[config.mk]
export PLATFORM = asap7
export DESIGN_NAME = multicycle_control_unit
export DESIGN_NICKNAME = d
export VERILOG_FILES = /design/src/rtl/multicycle_control_unit.sv
export SDC_FILE = /design/constraint.sdc
export NUM_CORES = 1
export LEC_CHECK = 0
export BUFFER_PORTS_ARGS = -buffer_cell BUFx2_ASAP7_75t_R
export CAP_MARGIN = 15
export CORE_MARGIN = 1
export CORE_UTILIZATION = 45
export CORNER = BC
export DETAILED_ROUTE_END_ITERATION = 10
export PLACE_DENSITY = 0.81
export RECOVER_POWER = 50
export SLEW_MARGIN = 0
export SYNTH_ARGS = -nofsm -noshare
export SYNTH_HDL_FRONTEND = slang
export SYNTH_SLANG_ARGS = --single-unit
[constraint.sdc]
# times in ps, capacitances in fF
create_clock -name clk -period 180 [get_ports clk]
set_input_delay 9 -clock clk [delete_from_list [all_inputs] [get_ports clk]]
set_output_delay 9 -clock clk [all_outputs]
set_load 1 [all_outputs]
[src/rtl/multicycle_control_unit.sv]
// Multi-cycle RV32I control FSM: FETCH/DECODE/EXECUTE/MEM/WB with registered ALU operands.
// Latency: 3 cycles instr_valid->pc_we for ALU ops, 2/3 + MEM cycles for store/load; stalls in MEM until mem_ready.
// Optional MULTICYCLE_CU_ILLEGAL_TRAP_EN: unknown opcodes park in a sticky TRAP state instead of retiring as NOP.
module multicycle_control_unit #(
  parameter int XLEN     = 32,
  parameter int ALU_OP_W = 4
) (
  input  logic                clk,
  input  logic                rst,
  input  logic                instr_valid,
  input  logic                mem_ready,
  input  logic [6:0]          opcode,
  input  logic [2:0]          funct3,
  input  logic                funct7_5,
  input  logic [XLEN-1:0]     rs1_data,
  input  logic [XLEN-1:0]     rs2_data,
  input  logic [XLEN-1:0]     imm,
  input  logic [XLEN-1:0]     pc,
  output logic [ALU_OP_W-1:0] alu_op,
  output logic [XLEN-1:0]     alu_a,
  output logic [XLEN-1:0]     alu_b,
  output logic                ir_we,
  output logic                mem_req,
  output logic                mem_we,
  output logic                rf_we,
  output logic                wb_sel,
  output logic                pc_we,
  output logic                busy,
  output logic                illegal_instr
);

  localparam logic [2:0] S_FETCH   = 3'd0;
  localparam logic [2:0] S_DECODE  = 3'd1;
  localparam logic [2:0] S_EXECUTE = 3'd2;
  localparam logic [2:0] S_MEM     = 3'd3;
  localparam logic [2:0] S_WB      = 3'd4;
`ifdef MULTICYCLE_CU_ILLEGAL_TRAP_EN
  localparam logic [2:0] S_TRAP    = 3'd5;
`endif

  localparam logic [6:0] OP_R     = 7'b0110011;
  localparam logic [6:0] OP_I     = 7'b0010011;
  localparam logic [6:0] OP_LOAD  = 7'b0000011;
  localparam logic [6:0] OP_STORE = 7'b0100011;
  localparam logic [6:0] OP_LUI   = 7'b0110111;
  localparam logic [6:0] OP_AUIPC = 7'b0010111;

  localparam logic [ALU_OP_W-1:0] ALU_ADD    = ALU_OP_W'(0);
  localparam logic [ALU_OP_W-1:0] ALU_SUB    = ALU_OP_W'(1);
  localparam logic [ALU_OP_W-1:0] ALU_SLL    = ALU_OP_W'(2);
  localparam logic [ALU_OP_W-1:0] ALU_SLT    = ALU_OP_W'(3);
  localparam logic [ALU_OP_W-1:0] ALU_SLTU   = ALU_OP_W'(4);
  localparam logic [ALU_OP_W-1:0] ALU_XOR    = ALU_OP_W'(5);
  localparam logic [ALU_OP_W-1:0] ALU_SRL    = ALU_OP_W'(6);
  localparam logic [ALU_OP_W-1:0] ALU_SRA    = ALU_OP_W'(7);
  localparam logic [ALU_OP_W-1:0] ALU_OR     = ALU_OP_W'(8);
  localparam logic [ALU_OP_W-1:0] ALU_AND    = ALU_OP_W'(9);
  localparam logic [ALU_OP_W-1:0] ALU_PASS_B = ALU_OP_W'(10);
  localparam logic [ALU_OP_W-1:0] ALU_NULL   = ALU_OP_W'(15);

  logic [2:0]      state, state_nxt;
  logic [6:0]      opcode_q;
  logic [2:0]      funct3_q;
  logic            funct7_5_q;
  logic [XLEN-1:0] dec_a, dec_b;

  function automatic logic is_known(input logic [6:0] op);
    return (op == OP_R) || (op == OP_I) || (op == OP_LOAD) || (op == OP_STORE) ||
           (op == OP_LUI) || (op == OP_AUIPC);
  endfunction

  function automatic logic [ALU_OP_W-1:0] f3_op(input logic [2:0] f3, input logic alt);
    logic [ALU_OP_W-1:0] r;
    case (f3)
      3'b000:  r = alt ? ALU_SUB : ALU_ADD;
      3'b001:  r = ALU_SLL;
      3'b010:  r = ALU_SLT;
      3'b011:  r = ALU_SLTU;
      3'b100:  r = ALU_XOR;
      3'b101:  r = alt ? ALU_SRA : ALU_SRL;
      3'b110:  r = ALU_OR;
      default: r = ALU_AND;
    endcase
    return r;
  endfunction

  // alu_op derives from the fields latched in DECODE, so it holds until the next DECODE edge.
  always_comb begin
    alu_op = ALU_NULL;
    case (opcode_q)
      OP_R:                        alu_op = f3_op(funct3_q, funct7_5_q);
      OP_I:                        alu_op = f3_op(funct3_q, funct7_5_q && (funct3_q == 3'b101));
      OP_LOAD, OP_STORE, OP_AUIPC: alu_op = ALU_ADD;
      OP_LUI:                      alu_op = ALU_PASS_B;
      default:                     alu_op = ALU_NULL;
    endcase
  end

  always_comb begin
    dec_a = '0;
    dec_b = '0;
    case (opcode)
      OP_R:                      begin dec_a = rs1_data; dec_b = rs2_data; end
      OP_I, OP_LOAD, OP_STORE:   begin dec_a = rs1_data; dec_b = imm;      end
      OP_LUI:                    begin dec_a = '0;       dec_b = imm;      end
      OP_AUIPC:                  begin dec_a = pc;       dec_b = imm;      end
      default:                   begin dec_a = '0;       dec_b = '0;       end
    endcase
  end

  always_comb begin
    state_nxt = state;
    case (state)
      S_FETCH:   if (instr_valid) state_nxt = S_DECODE;
`ifdef MULTICYCLE_CU_ILLEGAL_TRAP_EN
      S_DECODE:  state_nxt = is_known(opcode) ? S_EXECUTE : S_TRAP;
      S_TRAP:    state_nxt = S_TRAP;
`else
      S_DECODE:  state_nxt = S_EXECUTE;
`endif
      S_EXECUTE: begin
        if ((opcode_q == OP_LOAD) || (opcode_q == OP_STORE)) state_nxt = S_MEM;
        else if (!is_known(opcode_q))                          state_nxt = S_FETCH;
        else                                                   state_nxt = S_WB;
      end
      S_MEM:     if (mem_ready) state_nxt = (opcode_q == OP_LOAD) ? S_WB : S_FETCH;
      S_WB:      state_nxt = S_FETCH;
      default:   state_nxt = S_FETCH;
    endcase
  end

  always_ff @(posedge clk) begin
    if (rst) begin
      state      <= S_FETCH;
      opcode_q   <= '0;
      funct3_q   <= '0;
      funct7_5_q <= 1'b0;
      alu_a      <= '0;
      alu_b      <= '0;
    end else begin
      state <= state_nxt;
      if (state == S_DECODE) begin
        opcode_q   <= opcode;
        funct3_q   <= funct3;
        funct7_5_q <= funct7_5;
        alu_a      <= dec_a;
        alu_b      <= dec_b;
      end
    end
  end

  always_comb begin
    ir_we   = 1'b0;
    mem_req = 1'b0;
    mem_we  = 1'b0;
    rf_we   = 1'b0;
    wb_sel  = 1'b0;
    pc_we   = 1'b0;
    case (state)
      S_FETCH: begin
        mem_req = 1'b1;
        ir_we   = instr_valid;
      end
      S_EXECUTE: pc_we = !is_known(opcode_q);
      S_MEM: begin
        mem_req = 1'b1;
        mem_we  = (opcode_q == OP_STORE);
        pc_we   = mem_ready && (opcode_q == OP_STORE);
      end
      S_WB: begin
        rf_we  = 1'b1;
        wb_sel = (opcode_q == OP_LOAD);
        pc_we  = 1'b1;
      end
      default: ;
    endcase
  end

  assign busy = (state != S_FETCH);

`ifdef MULTICYCLE_CU_ILLEGAL_TRAP_EN
  assign illegal_instr = (state == S_TRAP);
`else
  assign illegal_instr = 1'b0;
`endif

endmodule

==> run_results.csv, run 1 <==
group,metric,value,unit
min_path,hold_path.class,"in -> reg",
global_route,grt_usage,0.113,
global_route,grt_pass1_wl,2.92,mm
yosys,syn_avg_cell_area,0.119,µm²
critical_path,endpoint_kind,"output port",
timing,max_freq,5090,MHz
die,dieHeight,14.0,µm
critical_path,critPathRequiredTime,171,ps
route,drc,0,
pwr,pwr-share-seq,0.393,
timing,relSlewSlack,0.732,
pwr,switching_power,0.000640,W
critical_path,worst-path-max-fanout,3,
die,io-pin-count,219,
clock_tree,cts_sinks,78,
yosys,synth.net_count,687,
route,avgViaCountPerCell,6.81,
pwr,leakage,62.1,nW
yosys,synth_cells,544,
critical_path,path_class,"reg -> out",
finish,nets,1038,
yosys,ys_warn_count,1,
die,coreArea,142,µm²
pwr,irDropWorstVdd,6.37,mV
yosys,syn_area,65.0,µm²
critical_path,reg2reg_from,"state[1]",
timing,layout_setup_ws,-16.6,ps
pwr,p_per_area,23400,nW/µm²
critical_path,worstPathArrival,188,ps
timing,hold_viol_final,0,
timing,fin_crit,197,ps
finish,area_growth_syn_to_layout,46.7,%
finish,final_core_util,0.669,
clock_tree,path_clk_slew,20,ps
flow_run,cap_viol_max_count,0,
finish,antenna_cells,0,
clock_tree,clock_latency,47,ps
timing,drv_slew,0,
outcome,violations,"negative setup slack",
die,dieArea,196,µm²
critical_path,reg2reg_slack,5,ps
clock_tree,root_buffer,"BUFx4",
yosys,synth-seq-area-share,0.350,
placed_design,dpl.hpwl,1.27,mm
timing,rsz0062_at_grt,"yes",
route,wl_per_cell,1.94,µm
pwr,p_int,0.00159,W
placed_design,port_buffers,217,
pwr,combPwrFrac,0.337,
timing,skew,2.98,ps
timing,worst_slew_pin_slew,85.8,ps
clock_tree,clockBufferDepth,2,
die,fp-row-count,44,
route,drt-total-wl,1.92,mm
critical_path,critPathLaunch,"opcode_q[4]",
global_route,overflow,0,
clock_tree,cts_tree,"done",
route,drt_iter0_drc,231,
die,start_util,0.456,
min_path,hp-start,"imm[19]",
clock_tree,cts-htree-levels,3,
placed_design,gp_congestion,0.596,
global_route,grt_max_degree,49,
clock_tree,cts_buffers,9,
route,route.antenna.remaining_nets,0,
pwr,sw_frac_of_total,0.287,
finish,drive_above_1_share,0.569,
yosys,synth.distinct_cells,28,
pwr,clockPowerShare,0.270,
outcome,status,"finished with violations",
route,dr_total_vias,6731,
global_route,grt_pass1_vias,6362,
critical_path,cp-start-kind,"flip-flop",
timing,finalSetupViolations,6,
timing,period_share,1.09,
die,die_x,14.0,µm
finish,fillers,627,
yosys,ys_ff_latch,78,
route,dr.pass1.iters,4,
pwr,power,0.00223,W
-- power by group through the flow --
stage / sequential (W) / combinational, W / clock [W]
4_1_cts: 0.000874 / 0.000724 / 0.000605
3_3_place_gp: 0.000897 / 0.000649 / 0
6_report: 0.000875 / 0.000751 / 0.000602
5_1_grt: 0.000880 / 0.000786 / 0.000625
2_1_floorplan: 0.000890 / 0.000494 / 0
3_5_place_dp: 0.000898 / 0.000657 / 0
-- state kept, by name, summed over array words and instances, names as in the netlist --
signal,flops
alu_a,32
alu_b,32
opcode_q,7
funct3_q,3
state,3
funct7_5_q,1
-- worst paths after layout --
kind          endpoint  cells after the start
max              pc_we                      5
min          alu_b[19]                      4
max reg2reg  alu_a[18]                      5
min reg2reg   state[0]                      2
-- what timing repair did --
| item | CTS | global route |
|---|---|---|
| setup buffers | 7 | 4 |
| hold buffers | 122 | 17 |
| endpoints found under the setup margin | 7 | 10 |
| pin swaps | 2 | 9 |
| resized for setup | 11 | 13 |
| hold endpoints to repair | 76 | 17 |
| gates cloned | 0 | 0 |
-- per-layer routing --
layer	routed length (µm)	part of all wire	GRT usage
M5	122	0.064	0.0516
M2	645	0.34	0.236
M4	274	0.14	0.0512
M7	0	0	0
M3	877	0.46	0.216
M6	0	0	0
-- final cells by class --
type | count | area, µm² | area share
Tie cell | 1 | 0.0437 | 0.000459
Clock buffer | 14 | 2.38 | 0.0249
Sequential cell | 78 | 22.8 | 0.239
Inverter | 80 | 3.62 | 0.0379
Multi-Input combinational cell | 330 | 33.7 | 0.353
Tap cell | 88 | 2.57 | 0.0269
Timing Repair Buffer | 395 | 30.1 | 0.316
Clock inverter | 2 | 0.146 | 0.00153
-- logic make-up after synthesis --
| family | share of synthesized area |
|---|---|
| AOI/OAI and AO/OA | 0.268 |
| buffers and inverters | 0.140 |
| DFF | 0.350 |
| other | 0.000673 |
| and+or+nand+nor | 0.241 |
-- critical path: stages, from the launching register on --
cell and delay, ps:
DFFHQNx1 44, AND3x1 21, AND3x4 21, AND3x1 19, AO221x1 21, BUFx3 13
-- metrics by stage --
step / worst slack, ps / area [µm²] / cells / setup TNS, ps / hold WS, ps
floorplan: 3.01 / 65.0 / 544 / 0 / 13.7
global placement: 7.45 / 80.9 / 822 / 0 / 29.4
detailed placement: 4.78 / 80.9 / 822 / 0 / 30.9
CTS: -18.5 / 93.3 / 967 / -81.1 / 0.000659
global route: -23.4 / 95.3 / 988 / -121 / -0.285
finish: -16.6 / 95.3 / 988 / -71.2 / 2.16
-- synth_stat cells --
cell | n | area share
OAI21x1 | 2 | 0.0036
BUFx2 | 35 | 0.039
TIELOx1 | 1 | 0.00067
AO221x1 | 3 | 0.0067
OA211x2 | 75 | 0.13
AND4x1 | 4 | 0.0063
AO32x1 | 33 | 0.059
NAND2x1 | 79 | 0.11
BUFx6f | 6 | 0.013
AOI211x1 | 1 | 0.0027
AND2x2 | 2 | 0.0027
BUFx3 | 8 | 0.011
AOI21x1 | 1 | 0.0018
INVx1 | 79 | 0.053
AND5x1 | 1 | 0.0018
OR3x1 | 4 | 0.0054
INVx2 | 1 | 0.00090
AND5x2 | 2 | 0.0090
BUFx4f | 1 | 0.0018
OR2x2 | 1 | 0.0013
NOR2x1 | 3 | 0.0040
OA21x2 | 4 | 0.0063
AO21x1 | 37 | 0.050
AND2x4 | 1 | 0.0022
DFFHQNx1 | 78 | 0.35
BUFx12f | 5 | 0.020
AO31x2 | 1 | 0.0036
AND3x1 | 76 | 0.10
-- layout by cell type, fill, tap and decap left out, types with 4 or more instances in the layout --
cell,count
AND3x1,74
AND4x1,4
AO21x1,37
AO32x1,33
BUFx2,350
BUFx3,34
BUFx4,9
BUFx6f,11
DFFHQNx1,75
INVx1,73
INVx2,6
NAND2x1,78
OA211x2,75
OA21x2,4
(Power assumes the default switching activity.)
==> inputs of run 2 (changes only) <==
==> constraint.sdc (replaced) <==
# times in ps, capacitances in fF
create_clock -name clk -period 180 [get_ports clk]
set_input_delay 36 -clock clk [delete_from_list [all_inputs] [get_ports clk]]
set_output_delay 36 -clock clk [all_outputs]
set_load 1 [all_outputs]
==> run_results.csv, run 2 (synthesis results as in run 1) <==
group,metric,value,unit
critical_path,endpoint_kind,"output port",
clock_tree,hold_buffers,0,
finish,final_area,85.0,µm²
clock_tree,cts-htree-levels,3,
global_route,grt_pass1_wl,2.60,mm
route,dr.pass1.iters,4,
finish,area_growth_syn_to_layout,30.8,%
min_path,hold_end,"state[1]",
pwr,p_int,0.00148,W
clock_tree,path_clk_slew,18,ps
timing,layout_setup_ws,-44.3,ps
pwr,sw_frac_of_total,0.291,
placed_design,dpl.hpwl,1.26,mm
critical_path,path_class,"reg -> out",
timing,skew,2.65,ps
finish,largest_registers,"alu_a x32, alu_b x32, opcode_q x7",
global_route,grt_pass1_vias,5706,
global_route,grt_max_degree,51,
placed_design,dpl_cell_area,81.4,µm²
die,dieArea,196,µm²
placed_design,gp_congestion,0.571,
die,fp-row-count,44,
finish,ff_latch_area,22.8,µm²
timing,worst_slew_pin_slew,72.8,ps
die,die_x,14.0,µm
finish,drive_above_1_share,0.478,
critical_path,reg2reg_from,"state[2]",
critical_path,worst-path-max-fanout,3,
finish,multi_input_area,33.5,µm²
die,io-pin-count,219,
critical_path,crit_path_frequent_cell,"AND3x1",
route,wl_m4,270,µm
critical_path,reg2reg_slack,-0.8,ps
timing,hold_viol_final,0,
timing,period_share,1.25,
pwr,combPwrFrac,0.341,
placed_design,port_buffers,217,
timing,drv_slew,0,
pwr,switching_power,0.000608,W
route,dr_total_vias,5963,
finish,nets,898,
clock_tree,cts_tree,"done",
route,drt_iter0_drc,292,
timing,finalSetupViolations,16,
finish,final_common_cell,"BUFx2",
flow_run,cap_viol_max_count,0,
critical_path,cpPeakStageDelay,45,ps
route,route.antenna.remaining_nets,0,
route,avgViaCountPerCell,7.04,
clock_tree,cts_sinks,78,
critical_path,worst_r2r_path_depth,5,
die,coreArea,142,µm²
clock_tree,clock_latency,47,ps
route,wl_per_cell,2.01,µm
pwr,irDropWorstVdd,5.71,mV
clock_tree,clockBufferDepth,2,
critical_path,critPathBufInv,1,
timing,rsz0062_at_grt,"yes",
global_route,overflow,0,
min_path,hold_path.class,"in -> reg",
critical_path,rr_endpoint,"alu_b[23]",
timing,max_freq,4460,MHz
die,start_util,0.456,
timing,whs,7.89,ps
finish,final_core_util,0.597,
critical_path,cp_slowest_cell,"DFFHQNx1",
critical_path,critPathRequiredTime,144,ps
pwr,pwr-share-seq,0.418,
timing,fin_crit,224,ps
outcome,status,"finished with violations",
timing,relSlewSlack,0.773,
clock_tree,root_buffer,"BUFx4",
route,route.m3.wl,737,µm
critical_path,crit_chain,"AND3x1, AND3x1, AND3x1, AO221x1, BUFx3",
critical_path,worstPathArrival,188,ps
route,wirelength_m2,591,µm
finish,layout_common_cells,"BUFx2 (209), INVx1 (78), NAND2x1 (77), DFFHQNx1 (77)",
route,drt-total-wl,1.70,mm
pwr,leakage,55.7,nW
min_path,hold_depth,3,
min_path,hp-start,"instr_valid",
global_route,grt_usage,0.102,
die,dieHeight,14.0,µm
route,drc,0,
critical_path,critPathTopFamily,"simple AND/OR/NAND/NOR gates",
pwr,clockPowerShare,0.241,
clock_tree,cts_buffers,9,
outcome,violations,"negative setup slack",
critical_path,cp-start-kind,"flip-flop",
pwr,p_per_area,24500,nW/µm²
finish,antenna_cells,0,
finish,fillers,735,
run 2: worst max path at each step:
stage / from / to / slack (ps) / cells after the start
6_report: opcode_q[4] / pc_we / -44 / 5
5_1_grt: opcode_q[4] / pc_we / -52 / 5
3_3_place_gp: opcode[4] / alu_a[2] / 3 / 6
2_1_floorplan: opcode_q[6] / pc_we / 1 / 4
3_5_place_dp: opcode[3] / alu_a[8] / 2 / 6
4_1_cts: opcode_q[4] / pc_we / -44 / 5
run 2: layout make-up:
type                    count  share of cell area
tie cells                   1            0.000515
inverters                  80              0.0417
clock buffers              14              0.0228
flip-flops and latches     78               0.268
clock inverters             1            0.000858
repair buffers            255               0.242
well taps                  88              0.0302
multi-input cells         330               0.394
run 2: metrics by stage:
stage	worst slack [ps]	total power, W	TNS [ps]	std cells
finish	-44.3	0.00209	-354	847
floorplan	1.07	0.00138	0	544
detailed placement	2.04	0.00156	0	824
global route	-51.9	0.00215	-445	847
CTS	-44.2	0.00207	-355	845
global placement	2.87	0.00156	0	824
run 2: repair_timing:
action	in CTS	in global routing
gates cloned	0	1
setup buffers	6	1
gates resized for setup	13	6
pin swaps	4	3
setup endpoints to repair	11	26
run 2: power groups by stage:
stage,Combinational [W],Clock [W],Sequential [W]
6_report,0.000712,0.000502,0.000871
5_1_grt,0.000744,0.000528,0.000875
4_1_cts,0.000691,0.000508,0.000871
3_5_place_dp,0.000670,0,0.000894
3_3_place_gp,0.000664,0,0.000894
2_1_floorplan,0.000494,0,0.000890
run 2: per-layer routing:
| layer | vias up | track usage |
|---|---|---|
| M5 | 2 | 0.0469 |
| M7 | - | 0 |
| M1 | 2322 | - |
| M6 | 0 | 0 |
| M3 | 529 | 0.184 |
| M2 | 2988 | 0.220 |
| M4 | 122 | 0.0545 |
run 2: worst register-to-register path, delay by kind of cell (launching register included):
kind                   cells  stage delay (ps)
flip-flops                 1               41
AND/OR/NAND/NOR            1               44
buffers and inverters      2               43
AO/OA/AOI/OAI              2               51
==> inputs of run 3 (changes only) <==
- CORE_UTILIZATION: 45 -> 46
- CTS_BUF_LIST: default -> BUFx8_ASAP7_75t_R
- MAX_ROUTING_LAYER: default -> M5
- PLACE_DENSITY: 0.81 -> 0.82
==> run_results.csv, run 3 (synthesis results as in run 1) <==
group,metric,value,unit
clock_tree,cts_sinks,78,
die,dieArea,193,µm²
die,die_x,13.9,µm
route,dr_total_vias,6049,
die,io-pin-count,219,
timing,relSlewSlack,0.764,
timing,worst_slew_pin_slew,75.4,ps
finish,largest_registers,"alu_a x32, alu_b x32, opcode_q x7",
outcome,status,"finished with violations",
finish,antenna_cells,0,
global_route,grt_usage,0.145,
die,dieHeight,13.9,µm
global_route,grtUsagem2,0.231,
route,drt_iter0_drc,184,
finish,nets,919,
outcome,violations,"negative setup slack",
critical_path,worst_r2r_path_depth,5,
clock_tree,clockBufferDepth,2,
pwr,pwr-share-seq,0.423,
timing,finalSetupViolations,11,
route,drc,0,
die,coreArea,137,µm²
timing,max_freq,4660,MHz
clock_tree,root_buffer,"BUFx8",
clock_tree,clock_latency,41,ps
clock_tree,hold_buffers,0,
route,drt-total-wl,1.77,mm
finish,layout_common_cells,"BUFx2 (206), INVx1 (80), NAND2x1 (77), DFFHQNx1 (77)",
pwr,p_per_area,23900,nW/µm²
global_route,use_m3,0.207,
critical_path,critPathRequiredTime,144,ps
pwr,leakage,57.5,nW
placed_design,dpl.hpwl,1.34,mm
global_route,grt_util_m4,0.0505,
min_path,hold_depth,3,
critical_path,path_class,"reg -> out",
global_route,top_usage_layer,"M2",
clock_tree,cts_tree,"done",
clock_tree,cts_buffers,9,
critical_path,cpPeakStageDelay,41,ps
global_route,grt_max_degree,42,
timing,hold_viol_final,0,
die,start_util,0.473,
global_route,grt_pass1_wl,2.78,mm
critical_path,worstPathArrival,179,ps
finish,area_growth_syn_to_layout,33.4,%
timing,drv_slew,0,
placed_design,port_buffers,217,
timing,period_share,1.19,
timing,fin_crit,215,ps
pwr,sw_frac_of_total,0.298,
global_route,grt_pass1_vias,5949,
pwr,switching_power,0.000617,W
clock_tree,path_clk_slew,13,ps
route,wl_per_cell,2.05,µm
critical_path,cp_slowest_cell,"DFFHQNx1",
timing,whs,15.6,ps
pwr,combPwrFrac,0.355,
finish,final_common_cell,"BUFx2",
placed_design,post-place-ws,1.97,ps
global_route,overflow,0,
timing,layout_setup_ws,-34.7,ps
route,route.antenna.remaining_nets,0,
finish,drive_above_1_share,0.492,
die,fp-row-count,43,
flow_run,cap_viol_max_count,0,
route,dr.pass1.iters,4,
timing,rsz0062_at_grt,"yes",
placed_design,gp_congestion,0.637,
critical_path,cp-start-kind,"flip-flop",
pwr,clockPowerShare,0.223,
clock_tree,cts-htree-levels,3,
critical_path,crit_chain,"AND3x1, AND3x1, AND3x1, AO221x1, BUFx3",
min_path,hold_path.class,"in -> reg",
pwr,irDropWorstVdd,8.17,mV
critical_path,worst-path-max-fanout,2,
critical_path,endpoint_kind,"output port",
route,avgViaCountPerCell,6.99,
timing,skew,3.08,ps
pwr,p_int,0.00145,W
critical_path,crit_path_frequent_cell,"AND3x1",
==> run 3: cell types whose count changed in the layout (fill, tap and decap cells not counted), moves of 2 or more <==
| cell | delta |
|---|---|
| BUFx8 | +9 |
| BUFx2 | -3 |
| BUFx3 | +19 |
| BUFx4f | -3 |
| BUFx6f | +9 |
| BUFx24 | -2 |
| INVx1 | +2 |
| BUFx10 | -2 |
| BUFx4 | -9 |
==> run 3: final timing paths <==
check                                 start        end  slack, ps
worst max register to register     state[1]  alu_b[31]          1
worst max-delay path            opcode_q[4]      pc_we        -35
worst min-delay path            instr_valid   state[1]         16
worst min register to register     state[2]   state[0]         55
==> run 3: area by class of cell <==
cell class | instances | area, µm²
Tie cell | 1 | 0.0437
Timing Repair Buffer | 276 | 22.2
Inverter | 80 | 3.57
Multi-Input combinational cell | 330 | 33.8
Fill cell | 743 | 50.6
Clock inverter | 5 | 0.262
Sequential cell | 78 | 22.8
Tap cell | 86 | 2.51
Clock buffer | 9 | 1.57
==> run 3: metal layers <==
metal,vias up,wire length (µm)
M1,2363,-
M2,3088,640
M3,472,798
M4,126,208
M5,0,127
M6,0,0
M7,-,0
==> run 3: power by group through the flow <==
| stage | logic [W] | clock network, W | registers [W] |
|---|---|---|---|
| 2_1_floorplan | 0.000494 | 0 | 0.000890 |
| 3_3_place_gp | 0.000677 | 0 | 0.000894 |
| 3_5_place_dp | 0.000685 | 0 | 0.000895 |
| 4_1_cts | 0.000725 | 0.000465 | 0.000876 |
| 5_1_grt | 0.000768 | 0.000486 | 0.000880 |
| 6_report | 0.000734 | 0.000462 | 0.000875 |
==> run 3: repair_timing <==
item                                    CTS  global route
pin swaps                                13             7
setup buffers                            17             4
endpoints found under the setup margin   11            12
endpoints found under the hold margin     0             0
gates resized for setup                  25             1
==> run 3: critical path: cells and delay by family, from the launching register on <==
family	cells	cell delay, ps
and+or+nand+nor	3	62
DFF	1	41
AOI/OAI and AO/OA	1	21
buffers and inverters	1	13
==> run 3: stage by stage <==
step | cell area [µm²] | std cells | util | power (W) | setup TNS, ps
floorplan | 65.0 | 544 | - | 0.00138 | 0
global placement | 82.1 | 831 | 0.598 | 0.00157 | 0
detailed placement | 82.1 | 831 | 0.598 | 0.00158 | 0
CTS | 86.3 | 861 | 0.628 | 0.00207 | -234
global route | 86.7 | 865 | 0.631 | 0.00213 | -304
finish | 86.7 | 865 | 0.631 | 0.00207 | -243
